File: src/rtl/seg7_scan_decoder.sv
// Watches a multiplexed 7-segment bus and reconstructs the BCD digit shown on each position.
// Captures a digit once per stable period and pulses frame when every position has been refreshed.
module seg7_scan_decoder #(
    parameter int unsigned NDIG   = 4,
    parameter int unsigned STABLE = 4,
    parameter int unsigned CW     = 3
) (
    input  logic              clk,
    input  logic              reset,
    input  logic [0:6]        seg,
    input  logic [NDIG-1:0]   an,
    output logic [4*NDIG-1:0] bcd,
    output logic [NDIG-1:0]   err,
    output logic              frame
);

    localparam int unsigned SW = NDIG + 7;
    localparam int unsigned BW = 4 * NDIG;

    logic [SW-1:0]   samp_q, samp_d;
    logic [CW-1:0]   cnt_q, cnt_d;
    logic            captured_q, captured_d;
    logic [NDIG-1:0] seen_q, seen_d;
    logic [BW-1:0]   bcd_q, bcd_d;
    logic [NDIG-1:0] err_q, err_d;
    logic            frame_q, frame_d;

    logic [NDIG-1:0] held_an;
    logic [6:0]      held_seg;
    logic            change;
    logic            onehot;
    logic            cap;
    logic [4:0]      dec;

    // Pattern abcdefg (a in bit 6) -> {invalid, digit}; invalid patterns read back as 4'hF.
    function automatic logic [4:0] decode(input logic [6:0] p);
        case (p)
            7'b1111110: return 5'h00;
            7'b0110000: return 5'h01;
            7'b1101101: return 5'h02;
            7'b1111001: return 5'h03;
            7'b0110011: return 5'h04;
            7'b1011011: return 5'h05;
            7'b1011111: return 5'h06;
            7'b1110000: return 5'h07;
            7'b1111111: return 5'h08;
            7'b1111011: return 5'h09;
            default:    return 5'h1F;
        endcase
    endfunction

    assign held_an  = samp_q[SW-1:7];
    assign held_seg = samp_q[6:0];
    assign onehot   = (held_an != '0) && ((held_an & (held_an - NDIG'(1))) == '0);
    assign dec      = decode(held_seg);

    // Stability tracking, single capture per stable period, frame bookkeeping.
    always_comb begin
        samp_d     = {an, seg};
        change     = (samp_d != samp_q);
        cnt_d      = cnt_q;
        captured_d = captured_q;
        seen_d     = seen_q;
        bcd_d      = bcd_q;
        err_d      = err_q;
        frame_d    = 1'b0;
        cap        = 1'b0;

        if (change) begin
            cnt_d      = '0;
            captured_d = 1'b0;
        end else begin
            if (cnt_q != CW'(STABLE - 1)) begin
                cnt_d = cnt_q + CW'(1);
            end
            cap = (cnt_d == CW'(STABLE - 1)) && onehot && !captured_q;
        end

        if (cap) begin
            captured_d = 1'b1;
            for (int unsigned i = 0; i < NDIG; i++) begin
                if (held_an[i]) begin
                    bcd_d[4*i +: 4] = dec[3:0];
                    err_d[i]        = dec[4];
                end
            end
            seen_d = seen_q | held_an;
            // The capture completing the frame does not carry into the next one.
            if (&seen_d) begin
                frame_d = 1'b1;
                seen_d  = '0;
            end
        end
    end

    always_ff @(posedge clk or posedge reset) begin
        if (reset) begin
            samp_q     <= '0;
            cnt_q      <= '0;
            captured_q <= 1'b0;
            seen_q     <= '0;
            bcd_q      <= '0;
            err_q      <= '0;
            frame_q    <= 1'b0;
        end else begin
            samp_q     <= samp_d;
            cnt_q      <= cnt_d;
            captured_q <= captured_d;
            seen_q     <= seen_d;
            bcd_q      <= bcd_d;
            err_q      <= err_d;
            frame_q    <= frame_d;
        end
    end

    assign bcd   = bcd_q;
    assign err   = err_q;
    assign frame = frame_q;

endmodule

File: config.mk
export PLATFORM = ihp-sg13g2
export DESIGN_NAME = seg7_scan_decoder
export DESIGN_NICKNAME = d
export VERILOG_FILES = /design/src/rtl/seg7_scan_decoder.sv
export SDC_FILE = /design/constraint.sdc
export NUM_CORES = 1
export LEC_CHECK = 0
export BUFFER_PORTS_ARGS = -buffer_cell sg13g2_buf_2
export CAP_MARGIN = 20
export CORE_UTILIZATION = 53
export DETAILED_ROUTE_END_ITERATION = 10
export PLACE_DENSITY = 0.8
export SYNTH_ARGS = -nofsm -noshare
export SYNTH_HDL_FRONTEND = slang
export SYNTH_SLANG_ARGS = --single-unit
File: constraint.sdc
create_clock -name clk -period 2.3 [get_ports clk]
set_input_delay 0.23 -clock clk [delete_from_list [all_inputs] [get_ports clk]]
set_output_delay 0.23 -clock clk [all_outputs]
set_load 0.01 [all_outputs]
File: ihp-sg13g2_excerpts/config.mk
# Excerpt of ihp-sg13g2/config.mk
# A value set with ?= is a default, which the design's own settings replace.
export DONT_USE_CELLS += \
sg13g2_lgcp_1 \
sg13g2_sighold \
sg13g2_slgcp_1 \
sg13g2_dfrbp_2
export IO_PLACER_V ?= Metal2
export IO_PLACER_H ?= Metal3
export MIN_ROUTING_LAYER    ?= Metal2
export MAX_ROUTING_LAYER    ?= Metal5
File: ihp-sg13g2_excerpts/tech.lef
# Excerpt of ihp-sg13g2/lef/sg13g2_tech.lef
LAYER Metal2
  TYPE ROUTING ;
  DIRECTION VERTICAL ;
  PITCH 0.48 ;
  WIDTH 0.20 ;
END Metal2
LAYER Metal3
  TYPE ROUTING ;
  DIRECTION HORIZONTAL ;
  PITCH 0.42 ;
  WIDTH 0.20 ;
END Metal3
LAYER Metal4
  TYPE ROUTING ;
  DIRECTION VERTICAL ;
  PITCH 0.48 ;
  WIDTH 0.20 ;
END Metal4
LAYER Metal5
  TYPE ROUTING ;
  DIRECTION HORIZONTAL ;
  PITCH 0.42 ;
  WIDTH 0.20 ;
END Metal5
# Excerpt of ihp-sg13g2/lef/sg13g2_stdcell.lef
SITE CoreSite
  CLASS CORE ;
  SIZE 0.48 BY 3.78 ;
END CoreSite
File: ihp-sg13g2_excerpts/setRC.tcl
# Excerpt of ihp-sg13g2/setRC.tcl
# Resistance in kohm and capacitance in pF, per um of wire. Final timing uses extracted values instead.
set_layer_rc -layer Metal2 -resistance 2.53519E-03 -capacitance 1.69121E-04
set_layer_rc -layer Metal3 -resistance 1.54329E-03 -capacitance 1.82832E-04
set_layer_rc -layer Metal4 -resistance 6.31424E-04 -capacitance 1.66454E-04
set_layer_rc -layer Metal5 -resistance 6.84051E-04 -capacitance 8.57431E-05
set_wire_rc -signal -resistance 2.07259E-03 -capacitance 1.73072E-04
set_wire_rc -clock -resistance 2.48603E-03 -capacitance 1.44812E-04
File: ihp-sg13g2_excerpts/cells.lib
/* Excerpt of the cell library that the flow read, with its values unchanged. Cells: for some kinds
   of gate, the type with the most total area after synthesis (run 1). It also covers part of the
   worst setup path after layout (run 1). Delay tables are given for some arcs of that path, cut to
   the rows and columns near its slews and loads. Of an arc's conditions, only those that set its
   delay on the path are kept. Other cells, attributes and tables are omitted. */
/* ihp-sg13g2/lib/sg13g2_stdcell_typ_1p20V_25C.lib */
library (sg13g2_stdcell_typ_1p20V_25C) {
  delay_model : table_lookup;
  capacitive_load_unit (1,pf);
  leakage_power_unit : "1pW";
  time_unit : "1ns";
  voltage_unit : "1V";
  nom_temperature : 25;
  nom_voltage : 1.2;
  operating_conditions (sg13g2_stdcell_typ_1p20V_25C) {
    process : 1;
    temperature : 25;
    voltage : 1.2;
  }
  lu_table_template (TIMING_DELAY_7x7ds1) {
    variable_1 : input_net_transition;
    variable_2 : total_output_net_capacitance;
  }
  cell (sg13g2_dfrbpq_1) {
    area : 48.9888;
    cell_leakage_power : 510.516;
    pin (Q) {
      direction : "output";
      function : "IQ";
    }
    pin (CLK) {
      direction : "input";
      capacitance : 0.00276968;
    }
    pin (D) {
      direction : "input";
      capacitance : 0.00141962;
    }
    pin (RESET_B) {
      direction : "input";
      capacitance : 0.00508666;
    }
    ff (IQ,IQN) {
      clear : "RESET_B'";
      clocked_on : "CLK";
      next_state : "D";
    }
  }
  cell (sg13g2_mux2_1) {
    area : 18.144;
    cell_leakage_power : 246.339;
    pin (X) {
      direction : "output";
      function : "(!S*A0)+(S*A1)";
      timing () {
        related_pin : "S";
        timing_sense : negative_unate;
        timing_type : combinational;
        when : "(A0 * !A1)";
        cell_rise (TIMING_DELAY_7x7ds1) {
          index_1 ("0.3294, 0.6408, 1.263");
          index_2 ("0.001, 0.0234");
          values ( \
            "0.198968, 0.268352", \
            "0.239616, 0.309238", \
            "0.291374, 0.361519" \
          );
        }
      }
    }
    pin (A0) {
      direction : "input";
      capacitance : 0.00278055;
    }
    pin (A1) {
      direction : "input";
      capacitance : 0.00288461;
    }
    pin (S) {
      direction : "input";
      capacitance : 0.00505031;
    }
  }
  cell (sg13g2_nand3_1) {
    area : 9.072;
    pin (Y) {
      direction : "output";
      function : "!(A*B*C)";
      timing () {
        related_pin : "B";
        timing_sense : negative_unate;
        timing_type : combinational;
        cell_fall (TIMING_DELAY_7x7ds1) {
          index_1 ("0.174, 0.3294");
          index_2 ("0.039, 0.0648, 0.108");
          values ( \
            "0.349713, 0.504202, 0.761771", \
            "0.411013, 0.569884, 0.82877" \
          );
        }
      }
    }
    pin (A) {
      direction : "input";
      capacitance : 0.00287977;
    }
    pin (B) {
      direction : "input";
      capacitance : 0.00300949;
    }
    pin (C) {
      direction : "input";
      capacitance : 0.00297917;
    }
  }
  cell (sg13g2_nor3_2) {
    area : 16.3296;
    pin (Y) {
      direction : "output";
      function : "!(A+B+C)";
      timing () {
        related_pin : "B";
        timing_sense : negative_unate;
        timing_type : combinational;
        cell_rise (TIMING_DELAY_7x7ds1) {
          index_1 ("0.0966, 0.174, 0.3294");
          index_2 ("0.001, 0.0468");
          values ( \
            "0.0892436, 0.298488", \
            "0.103805, 0.324675", \
            "0.121817, 0.374676" \
          );
        }
      }
    }
    pin (A) {
      direction : "input";
      capacitance : 0.00575969;
    }
    pin (B) {
      direction : "input";
      capacitance : 0.0057518;
    }
    pin (C) {
      direction : "input";
      capacitance : 0.00557185;
    }
  }
  cell (sg13g2_xnor2_1) {
    area : 14.5152;
    cell_leakage_power : 194.767;
    pin (Y) {
      direction : "output";
      function : "!(A^B)";
      timing () {
        related_pin : "A";
        timing_sense : positive_unate;
        timing_type : combinational;
        when : "B";
        cell_rise (TIMING_DELAY_7x7ds1) {
          index_1 ("0.0186, 0.0966, 0.174, 0.3294");
          index_2 ("0.001, 0.0234, 0.039");
          values ( \
            "0.0729248, 0.140903, 0.184162", \
            "0.10391, 0.172873, 0.216345", \
            "0.125105, 0.195179, 0.238819", \
            "0.155739, 0.228027, 0.271689" \
          );
        }
      }
    }
    pin (A) {
      direction : "input";
      capacitance : 0.00562179;
    }
    pin (B) {
      direction : "input";
      capacitance : 0.00508831;
    }
  }
}
# Cells and area after synthesis (run 1), for the excerpt's cell types
[synth_cells_by_type]
columns = ["cell_type", "count", "total_area_um2"]
rows = [
  ["dfrbpq_1", 40, 1959.6],
  ["mux2_1", 21, 381.0],
  ["xnor2_1", 12, 174.2],
  ["nand3_1", 8, 72.6],
  ["nor3_2", 1, 16.3],
  ["other types (21)", 84, 807.4],
  ["all cells", 166, 3411.0],
]

# Cell delays on the worst setup path of the routed design (run 1)
# Extracted parasitics: loads include the wires, and delays are computed at the effective capacitance, not at the whole load.
[layout_launch]
kind = "reg-to-reg"
launch_clock_arrival_ns = 0.2226
[layout_arcs]
columns = ["cell_type", "pins", "edges", "input_wire_delay_ns", "input_transition_ns", "load_pF", "arc_delay_ns", "out_arrival_ns"]
rows = [
  ["dfrbpq_1", "CLK -> Q", "rise -> rise", 0.0000, 0.0428, 0.0399, 0.2786, 0.5011],
  ["xnor2_1", "A -> Y", "rise -> rise", 0.0009, 0.1666, 0.0071, 0.1422, 0.6442],
  ["nand4_1", "C -> Y", "rise -> fall", 0.0001, 0.0982, 0.0116, 0.1912, 0.8355],
  ["nor3_2", "B -> Y", "fall -> rise", 0.0001, 0.1603, 0.0300, 0.2397, 1.0753],
  ["nand3_1", "B -> Y", "rise -> fall", 0.0003, 0.2263, 0.0464, 0.4147, 1.4904],
  ["mux2_1", "S -> X", "fall -> rise", 0.0005, 0.4007, 0.0037, 0.2166, 1.7075],
]
[layout_capture]
t_arrival_ns = 1.7075
required_ns = 2.4004
setup_slack_ns = 0.6929

==> results.rst, run 1 <==
.. list-table::
   :header-rows: 1

   * - Metric
     - Value
   * - Result of the run
     - completed
   * - Total iterations of the first detailed-routing run
     - 4
   * - Metal2 wire length
     - around 3000 um
   * - Synthesized area per cell
     - 20.5 um2
   * - Total clock buffers created by CTS
     - 9
   * - Nets
     - between 200 and 250
   * - Reported max-cap violation count
     - 0
   * - Die width
     - between 100 and 150 um
   * - Metal4 Wirelength
     - 162 um
   * - Flop and latch count out of synthesis
     - 40
   * - Number of global-route vias before repair
     - between 1000 and 1500
   * - Fmax
     - around 620 MHz
   * - Metal3 routed wirelength
     - about 2500 um
   * - Die Height
     - about 120 um
   * - RSZ-0062 raised after global routing
     - no
   * - Worst slew pin tran
     - around 0.40 ns
   * - Post-CTS clock slew at the launch and capture registers of the worst setup and hold paths
     - around 0.04 ns
   * - Detail-routed via count per cell
     - ~6.5
   * - Count of port buffers added during placement
     - 33
   * - Pleak
     - ~160 nW
   * - Last weighted congestion value of the routability-driven placer
     - around 0.51
   * - Instance count along the most critical hold path
     - 1
   * - Maximum resistive drop on vdd
     - ~2.3 mV
   * - Area enclosed by the die boundary
     - ~0.013 mm2
   * - # Taps
     - 0
   * - GR Layer Usage Metal4
     - 0%
   * - Grt total ovfl
     - 0
   * - Post-detailed-placement cell area
     - about 0.0036 mm2
   * - Power per cell area
     - 339 mW/mm2
   * - Startpoint of the worst hold path
     - seg[2]
   * - Peak-usage layer in the global routing report
     - Metal2
   * - Number of warnings printed during yosys synthesis
     - 1
   * - Net Count, Synth
     - about 180
   * - Starting utilization of the core area
     - between 50% and 60%
   * - Sum Neg Setup Slack
     - 0 ns
   * - Register area share after synthesis
     - 57.4%
   * - Number of hold buffers added after cts
     - 0
   * - Drt first-iter violations
     - 90
   * - Largest net degree at the start of global routing
     - 9
   * - CP Data Arrival Time
     - 1.71 ns
   * - Remaining DRCs
     - 0
   * - Metal2 usage
     - between 10% and 20%
   * - Buffers inserted during post-CTS setup optimization
     - 0
   * - Syn-to-layout area delta
     - 10.6%
   * - Depth of the worst register-to-register path
     - 5
   * - Detailed-route via count
     - 1341
   * - Final instance area
     - about 0.0038 mm2
   * - Number of hold-slack violations in the final timing report
     - 0
   * - Slowest library cell on the worst path
     - nand3_1
   * - H-Tree Level Count
     - 3
   * - Post-synth design cell area
     - 0.00341 mm2
   * - Slew Viols, Final
     - 0
   * - Number of setup violations in the final report
     - 0
   * - Clock net sink count
     - 40
   * - Portion of the clock cycle consumed by the worst path in the final layout
     - between 60% and 70%
   * - Final ANT Viol Nets
     - 0
   * - Share of cells above drive strength 1
     - approximately a fifth
   * - Capture point of the worst reg-to-reg path
     - bcd[6]
   * - Final Skew
     - 0.00600 ns
   * - CTS tree
     - done
   * - Crit Path Max Fanout
     - 8
   * - Core footprint
     - approximately 0.0060 mm2
   * - R2R setup slack
     - between 0.6 and 0.7 ns
   * - Start of the worst register-to-register path
     - samp_q[4]
   * - Power after layout
     - between 1 and 1.5 mW
   * - Worst min path class
     - in -> reg
   * - GRT Util Overall
     - 6.12%
   * - CP cell instances
     - xnor2_1 > nand4_1 > nor3_2 > nand3_1 > mux2_1
   * - Final Critical Period
     - 1.61 ns
   * - Delay of the slowest cell on the worst path
     - 0.41 ns
   * - Setup crit start kind
     - flip-flop
   * - Number of cells produced by synthesis
     - approximately 170
   * - Detailed Place HPWL
     - 4490 um
   * - Remaining max-slew budget at the tightest pin
     - roughly 84%
   * - Terminating pin of the worst hold path
     - samp_q[4]
   * - Max-fanout violation count
     - 0
   * - Number of diodes added for antenna fixing
     - 0
   * - Maximum root-to-sink buffer count
     - 2
   * - PostCTS Resize Cnt
     - 0
   * - Metal3 routing resource usage after global routing
     - 9.64%
   * - CTS root buffer
     - buf_4
   * - Placement row count
     - 20
   * - Insertion delay to the later sink of the worst-skew pair
     - 0.22 ns
   * - Total Routed Length
     - around 5600 um
   * - Synth cell types
     - 26
   * - Average wire per standard cell
     - 27.0 um
   * - Initial antenna violation count
     - 0
   * - Start-to-end type of the worst setup path
     - reg -> reg
   * - I/O Pins
     - 34
   * - Wire length of the first global-routing pass
     - 9040 um
   * - Setup crit end kind
     - flip-flop
   * - Worst EP required
     - around 2.4 ns
-- flip-flops by register name, indices dropped and copies added, names as in the netlist --
signal,flops
bcd,16
samp_q,11
err,4
seen_q,4
cnt_q,3
captured_q,1
frame,1
-- metrics by stage --
stage / instances / worst slack [ns] / hold WS, ns / utilization (%)
floorplan: 166 / 1.14 / 0.262 / -
global placement: 198 / 0.756 / 0.281 / 60.5
detailed placement: 198 / 0.708 / 0.287 / 60.5
CTS: 207 / 0.682 / 0.102 / 62.6
global route: 207 / 0.549 / 0.0846 / 62.6
finish: 207 / 0.693 / 0.107 / 62.6
-- synthesized netlist by cell type --
cell	count	share of area (%)
nor4_1	2	0.64
a21oi_1	7	1.9
or2_1	2	0.53
xnor2_1	12	5.1
and3_1	5	1.9
a21o_1	1	0.37
nand4_1	9	2.9
nand3_1	8	2.1
mux2_1	21	11
buf_4	4	1.7
xor2_1	1	0.43
nand2_1	4	0.85
or4_1	1	0.43
dfrbpq_1	40	57
nor3_2	1	0.48
buf_8	2	1.4
inv_1	10	1.6
nor3_1	6	1.6
a22oi_1	1	0.32
or3_1	1	0.37
nand2b_1	2	0.53
nor2_1	8	1.7
and2_1	5	1.3
o21ai_1	7	1.9
buf_1	3	0.64
nor2b_1	3	0.80
-- report_power, final --
part,internal (mW),switching [mW],total (mW)
Combinational,0.0225,0.0308,0.0533
Clock,0.143,0.140,0.284
Sequential,0.931,0.0102,0.942
Total,1.10,0.181,1.28
-- cells in the final DEF (no fill, tap or decap) --
cell / synthesis / final
a21o_1: 1 / 1
a21oi_1: 7 / 7
a22oi_1: 1 / 1
and2_1: 5 / 5
and3_1: 5 / 5
buf_1: 3 / 8
buf_2: 0 / 33
buf_4: 4 / 9
dfrbpq_1: 40 / 40
inv_1: 10 / 10
mux2_1: 21 / 21
nand2_1: 4 / 4
nand2b_1: 2 / 2
nand3_1: 8 / 8
nand4_1: 9 / 9
nor2_1: 8 / 8
nor2b_1: 3 / 3
nor3_1: 6 / 6
nor3_2: 1 / 1
nor4_1: 2 / 2
o21ai_1: 7 / 7
or2_1: 2 / 2
or3_1: 1 / 1
or4_1: 1 / 1
xnor2_1: 12 / 12
xor2_1: 1 / 1
-- how the worst max path moves through the flow --
stage | start | end
global route | samp_q[4] | bcd[6]
global placement | an[3] | bcd[4]
detailed placement | samp_q[4] | bcd[6]
floorplan | samp_q[4] | bcd[0]
finish | samp_q[4] | bcd[6]
CTS | samp_q[4] | bcd[6]
-- layout make-up --
cell class	instances	area (um2)
Fill cell	288	2250
Timing Repair Buffer	41	357
Multi-Input combinational cell	107	1270
Clock buffer	9	131
Sequential cell	40	1960
Inverter	10	54.4
-- worst max-delay path, delay by kind of cell (launching register included) --
| family | cells | cell delay [ns] |
|---|---|---|
| and+or+nand+nor | 3 | 0.84 |
| DFF | 1 | 0.28 |
| muxes | 1 | 0.22 |
| xor gates and xnor gates | 1 | 0.14 |
-- layer usage --
layer	part of all wire (%)	vias up
Metal3	45	36
Metal2	52	607
Metal5	0.071	-
Metal1	-	696
Metal4	2.9	2
-- logic make-up after synthesis --
kind of cell	count (synthesis)	share of synthesized area [%]
flops	40	57.4
compound gates	16	4.41
xor+xnor	13	5.53
mux	21	11.2
buf+inv	19	5.32
simple gates	57	16.1
Note: power is estimated with default switching activity, not from simulation.
==> run 2: changes to the inputs <==
Settings changed: ABC_AREA from default to 1, CORE_UTILIZATION 53 to 51.
Clock period 2.3 ns to 1.3 ns, I/O delays scaled along.
==> run 2 against run 1 <==
  * Die area rose by 6.6%
  * Power rose by 80%
  * Count of clock-buffer cells in the layout did not move
  * Via count rose by 23%
  * Clock power rose by 79%
  * Sequential power rose by 76%
  * Synthesized area rose by 5.5%
  * Register-to-register slack got worse by 0.67 ns
  * Critical endpoint is now bcd[7]
  * Largest cell class unchanged
==> results.rst, run 2 <==
.. list-table::
   :header-rows: 1

   * - Metric
     - Value
   * - Instance count along the most critical hold path
     - 1
   * - CP Data Arrival Time
     - 1.39 ns
   * - Syn-to-layout area delta
     - 19.1%
   * - Total clock buffers created by CTS
     - 9
   * - GR Layer Usage Metal4
     - 0.235%
   * - Area used by multi-input combinational logic
     - 0.00142 mm2
   * - Result of the run
     - completed
   * - H-Tree Level Count
     - 3
   * - Final ANT Viol Nets
     - 0
   * - Post-CTS clock slew at the launch and capture registers of the worst setup and hold paths
     - around 0.040 ns
   * - Power per cell area
     - ~540 mW/mm2
   * - RSZ-0062 raised after global routing
     - yes
   * - Insertion delay to the later sink of the worst-skew pair
     - 0.22 ns
   * - Final Util
     - between 60 and 70%
   * - Sequential cell area
     - around 0.0020 mm2
   * - Area enclosed by the die boundary
     - between 0.01 and 0.015 mm2
   * - Max-fanout violation count
     - 0
   * - Power after layout
     - around 2.3 mW
   * - Die Height
     - 119 um
   * - Pleak
     - 172 nW
   * - GRT Util Overall
     - between 6 and 7%
   * - Last weighted congestion value of the routability-driven placer
     - roughly 0.48
   * - Synthesized area per cell
     - around 16 um2
   * - Terminating pin of the worst hold path
     - samp_q[4]
   * - Post-synth design cell area
     - about 0.0036 mm2
   * - Number of setup violations in the final report
     - 0
   * - Wire length of the first global-routing pass
     - slightly above 10000 um
   * - Remaining DRCs
     - 0
   * - Number of hold-slack violations in the final timing report
     - 0
   * - Flop and latch count out of synthesis
     - 40
   * - Main combinational cell family by area after synthesis
     - simple AND/OR/NAND/NOR gates
   * - Most frequent standard cell in the layout excluding fill and tap cells
     - nand2_1
   * - Net Count, Synth
     - around 240
   * - Metal2 usage
     - between 10% and 20%
   * - Library cell occupying the most area in the post-synthesis netlist
     - dfrbpq_1
   * - Placement row count
     - 21
   * - Worst EP required
     - around 1.4 ns
   * - Fraction of the mapped netlist area in compound gates
     - ~2.9%
   * - Metal3 routing resource usage after global routing
     - around 9.6%
   * - Number of global-route vias before repair
     - 1734
   * - Largest register FFs
     - 16
   * - XOR/XNOR Fraction of Synth Area
     - between 4 and 5%
   * - Peak-usage layer in the global routing report
     - Metal2
   * - Commonest register cell after synthesis
     - dfrbpq_1
   * - Reported max-cap violation count
     - 0
   * - Worst min path class
     - in -> reg
   * - Slew Viols, Final
     - 0
   * - Setup crit start kind
     - primary input
   * - Count of port buffers added during placement
     - 33
   * - Maximum resistive drop on vdd
     - about 4.9 mV
   * - CTS tree
     - done
   * - Average wire per standard cell
     - 21.1 um
   * - Setup crit end kind
     - flip-flop
   * - Number of cells produced by synthesis
     - around 220
   * - Share of cells above drive strength 1
     - about a fifth
   * - FILL cells
     - 339
   * - Total iterations of the first detailed-routing run
     - 4
   * - Die width
     - 119 um
   * - Total Routed Length
     - between 6000 and 7000 um
   * - Simple-gate area share of the yosys netlist
     - 31.2%
   * - Capture point of the worst reg-to-reg path
     - bcd[7]
   * - Detail-routed via count per cell
     - between 5 and 6
   * - Depth of the worst register-to-register path
     - 8
   * - # Taps
     - 0
   * - Synth cell types
     - 20
   * - Post-synth top area share
     - between 50% and 60%
   * - Final Skew
     - between 0.002 and 0.003 ns
   * - Starting utilization of the core area
     - a little over half
   * - R2R setup slack
     - 0.02 ns
   * - Remaining max-slew budget at the tightest pin
     - 89.8%
   * - Detailed-route via count
     - between 1500 and 2000
   * - Worst slew pin tran
     - 0.255 ns
   * - Final instance area
     - 0.00428 mm2
   * - Start of the worst register-to-register path
     - samp_q[8]
   * - Startpoint of the worst hold path
     - seg[2]
   * - Initial antenna violation count
     - 0
   * - Grt total ovfl
     - 0
   * - Leading post-synthesis cells by cell area
     - dfrbpq_1, nand2_1, nand3_1
   * - Portion of netlist area occupied by mux cells
     - 0%
   * - Portion of the clock cycle consumed by the worst path in the final layout
     - around 99%
   * - Nets
     - ~310
   * - Number of diodes added for antenna fixing
     - 0
   * - Register area share after synthesis
     - a little over half
   * - I/O Pins
     - 34
   * - Maximum root-to-sink buffer count
     - 2
   * - Crit Path Max Fanout
     - 8
   * - Number of warnings printed during yosys synthesis
     - 1
   * - Core footprint
     - between 0.006 and 0.007 mm2
   * - Commonest cells post-synth
     - nand2_1, dfrbpq_1, nand3_1
   * - CTS root buffer
     - buf_4
   * - Detailed Place HPWL
     - roughly 4800 um
   * - Largest net degree at the start of global routing
     - 9
   * - Most frequent cells in the layout
     - nand2_1, dfrbpq_1, buf_2, nand3_1
   * - Post-detailed-placement cell area
     - a little under 0.004 mm2
   * - Drt first-iter violations
     - around 100
   * - Clock net sink count
     - 40
   * - Fmax
     - about 780 MHz
   * - Start-to-end type of the worst setup path
     - in -> reg
   * - Final Critical Period
     - 1.29 ns
   * - Most frequent cell after synthesis
     - nand2_1
run 2: changes by cell type after synthesis, moves of 3 or more:
cell     before  now
and2_1        5    1
and3_1        5    1
buf_1         3    0
buf_4         4    0
inv_1        10   18
mux2_1       21    0
nand2_1       4   77
nand3_1       8   25
nand4_1       9    5
nor2_1        8   16
nor3_1        6    1
o21ai_1       7    2
run 2: layout make-up:
type / instances / share of cell area (%)
clock buffers: 9 / 3.05
flip-flops and latches: 40 / 45.9
repair buffers: 66 / 15.5
multi-input cells: 161 / 33.2
inverters: 18 / 2.33
run 2: how the worst max path moves through the flow:
stage          startpoint  endpoint  cells past startpoint
6_report           seg[3]    bcd[7]                      9
5_1_grt         samp_q[8]    bcd[7]                      8
4_1_cts            seg[3]    bcd[7]                     10
3_5_place_dp    samp_q[8]    bcd[7]                      9
3_3_place_gp    samp_q[8]    bcd[3]                      9
2_1_floorplan   samp_q[7]   bcd[11]                      9
run 2: logic make-up after synthesis:
logic type	after synthesis
AO/OA/AOI/OAI	11
AND/OR/NAND/NOR	138
buffers and inverters	23
flip-flops	40
XOR/XNOR	12
run 2: metrics by stage:
stage / setup WS [ns] / hold slack [ns] / instances / setup TNS, ns
final: 0.0141 / 0.148 / 294 / 0
after global routing: -0.0567 / 0.124 / 294 / -0.465
after CTS: 0.0125 / 0.254 / 297 / 0
after detailed placement: -0.0133 / 0.234 / 276 / -0.0340
after global placement: 0.0344 / 0.232 / 276 / 0
after floorplan: 0.104 / 0.162 / 224 / 0
run 2: what timing repair did:
item                                    CTS  global route
endpoints found under the setup margin   15            25
setup buffers                             1             1
hold buffers                             11             0
gates resized for setup                   0            16
endpoints found under the hold margin    11             0
pin swaps                                 1            15
run 2: worst max-delay path: stages:
cell           delay (ns)
dlygate4sd3_1        0.38
xnor2_1              0.10
nand2_1              0.07
nor2_1               0.06
nand3_1              0.14
nor3_2               0.19
buf_2                0.17
nand3_1              0.09
nand2_1              0.06
run 2: where the power goes:
group	total (mW)	switching, mW	internal (mW)
Sequential	1.66	0.0125	1.65
Combinational	0.136	0.0745	0.0614
Clock	0.508	0.255	0.253
Total	2.31	0.342	1.97
run 2: layer usage:
layer	wire, um	part of all wire [%]
Metal3	2540	41
Metal5	0	0
Metal4	150	2.4
Metal2	3520	57
==> run 3: changes to the inputs <==
Settings changed: MAX_ROUTING_LAYER from default to Metal4.
==> run 3 against run 2 <==
  * Via count increased by 0.36%
  * Global-route usage increased by 2.6 points
  * Non-clock buffer count unchanged
  * Sequential cell count unchanged
==> results.rst, run 3 (synthesis gave the netlist of run 2 again) <==
.. list-table::
   :header-rows: 1

   * - Metric
     - Value
   * - Remaining DRCs
     - 0
   * - Share of cells above drive strength 1
     - between 20% and 30%
   * - Die Height
     - approximately 120 um
   * - Setup crit end kind
     - flip-flop
   * - Sum Neg Setup Slack
     - 0 ns
   * - Remaining max-slew budget at the tightest pin
     - between 80% and 90%
   * - Metal4 Wirelength
     - ~180 um
   * - GRT Util Overall
     - under 10%
   * - I/O Pins
     - 34
   * - Worst slew pin tran
     - approximately 0.25 ns
   * - Metal3 routed wirelength
     - 2570 um
   * - Grt total ovfl
     - 0
   * - Total Routed Length
     - 6220 um
   * - Fmax
     - a little under 800 MHz
   * - CTS tree
     - done
   * - Total clock buffers created by CTS
     - 9
   * - Area enclosed by the die boundary
     - approximately 0.014 mm2
   * - Starting utilization of the core area
     - 54.3%
   * - Portion of the clock cycle consumed by the worst path in the final layout
     - 98.3%
   * - Start-to-end type of the worst setup path
     - in -> reg
   * - Most frequent standard cell in the layout excluding fill and tap cells
     - nand2_1
   * - Core footprint
     - around 0.0066 mm2
   * - Reported max-cap violation count
     - 0
   * - Number of hold-slack violations in the final timing report
     - 0
   * - Setup crit start kind
     - primary input
   * - Max-fanout violation count
     - 0
   * - Clock net sink count
     - 40
   * - Total iterations of the first detailed-routing run
     - 4
   * - Maximum root-to-sink buffer count
     - 2
   * - Post-detailed-placement cell area
     - between 0.003 and 0.004 mm2
   * - Count of port buffers added during placement
     - 33
   * - Maximum resistive drop on vdd
     - between 4 and 5 mV
   * - Result of the run
     - completed
   * - Metal2 wire length
     - between 3000 and 4000 um
   * - CP Data Arrival Time
     - approximately 1.4 ns
   * - Power per cell area
     - about 540 mW/mm2
   * - Number of diodes added for antenna fixing
     - 0
   * - Final Critical Period
     - roughly 1.3 ns
   * - Pleak
     - between 150 and 200 nW
   * - Drt first-iter violations
     - 85
   * - Insertion delay to the later sink of the worst-skew pair
     - about 0.22 ns
   * - RSZ-0062 raised after global routing
     - yes
   * - Nets
     - about 310
   * - Worst min path class
     - in -> reg
   * - Largest register FFs
     - 16
   * - Detailed-route via count
     - ~1700
   * - Number of setup violations in the final report
     - 0
   * - Post-CTS clock slew at the launch and capture registers of the worst setup and hold paths
     - around 0.04 ns
   * - Die width
     - between 100 and 150 um
   * - Placement row count
     - 21
   * - Last weighted congestion value of the routability-driven placer
     - slightly below 0.6
   * - Detail-routed via count per cell
     - between 5 and 6
   * - Crit Path Max Fanout
     - 8
   * - Final Skew
     - between 0.003 and 0.004 ns
   * - Wire length of the first global-routing pass
     - just over 10000 um
   * - # Taps
     - 0
   * - Syn-to-layout area delta
     - 19.1%
   * - Final instance area
     - 0.00428 mm2
   * - Worst EP required
     - 1.40 ns
   * - Detailed Place HPWL
     - roughly 4800 um
   * - Slew Viols, Final
     - 0
   * - Most frequent cells in the layout
     - nand2_1, dfrbpq_1, buf_2, nand3_1
   * - H-Tree Level Count
     - 3
   * - CTS root buffer
     - buf_4
   * - Average wire per standard cell
     - 21.2 um
   * - Initial antenna violation count
     - 0
   * - Number of global-route vias before repair
     - around 1700
   * - Final ANT Viol Nets
     - 0
   * - Largest net degree at the start of global routing
     - 9
run 3: cell counts in the layout (fill, tap and decap cells not counted):
Identical to the previous run, type by type.
run 3: routing by layer:
metal,vias up,GRT usage (%),share of wire [%]
Metal4,0,0.235,2.9
Metal2,720,17.0,56
Metal3,45,9.89,41
Metal5,-,-,0
Metal1,889,-,-
run 3: per-stage QoR:
stage	util, %	std cells	hold WS [ns]	power [mW]	setup slack (ns)
3_5_place_dp	59.5	276	0.234	1.79	-0.0133
4_1_cts	64.5	297	0.254	2.32	0.0125
6_report	64.6	294	0.149	2.31	0.0217
5_1_grt	64.6	294	0.121	2.39	-0.0574
2_1_floorplan	-	224	0.162	1.77	0.104
3_3_place_gp	59.5	276	0.232	1.79	0.0344
run 3: repair_timing:
action	4_1_cts	5_1_grt
setup endpoints to repair	15	25
gates resized for setup	0	16
hold endpoints to repair	11	0
pin swaps	1	15
setup buffers	1	1
hold buffers	11	0
run 3: path summary, 6_finish.rpt:
| path | depth (start not counted) | to | slack (ns) | start |
|---|---|---|---|---|
| worst min-delay path | 1 | samp_q[4] | 0.15 | seg[2] |
| worst max-delay path | 9 | bcd[7] | 0.02 | seg[0] |
| min in group asynchronous | 2 | bcd[3] | 0.26 | reset |
| max in group asynchronous | 4 | cnt_q[1] | 0.70 | reset |
| worst min register to register | 2 | bcd[6] | 0.29 | bcd[6] |
| worst max register to register | 8 | bcd[7] | 0.02 | samp_q[8] |
run 3: report_power, final:
group          internal, mW  switching, mW  total, mW
sequential             1.65         0.0127       1.66
clock                 0.253          0.256      0.509
combinational        0.0614         0.0744      0.136
total                  1.97          0.343       2.31
run 3: critical path: stages:
cell,delay [ns]
dlygate4sd3_1,0.38
xnor2_1,0.10
nand2_1,0.06
nor2b_1,0.06
nand3_1,0.15
nor3_2,0.18
buf_2,0.16
nand3_1,0.09
nand2_1,0.06
run 3: cell type report:
class / count / area, um2
clock buffers: 9 / 131
fillers: 339 / 2350
inverters: 18 / 99.8
multi-input cells: 161 / 1420
flip-flops and latches: 40 / 1970
repair buffers: 66 / 664
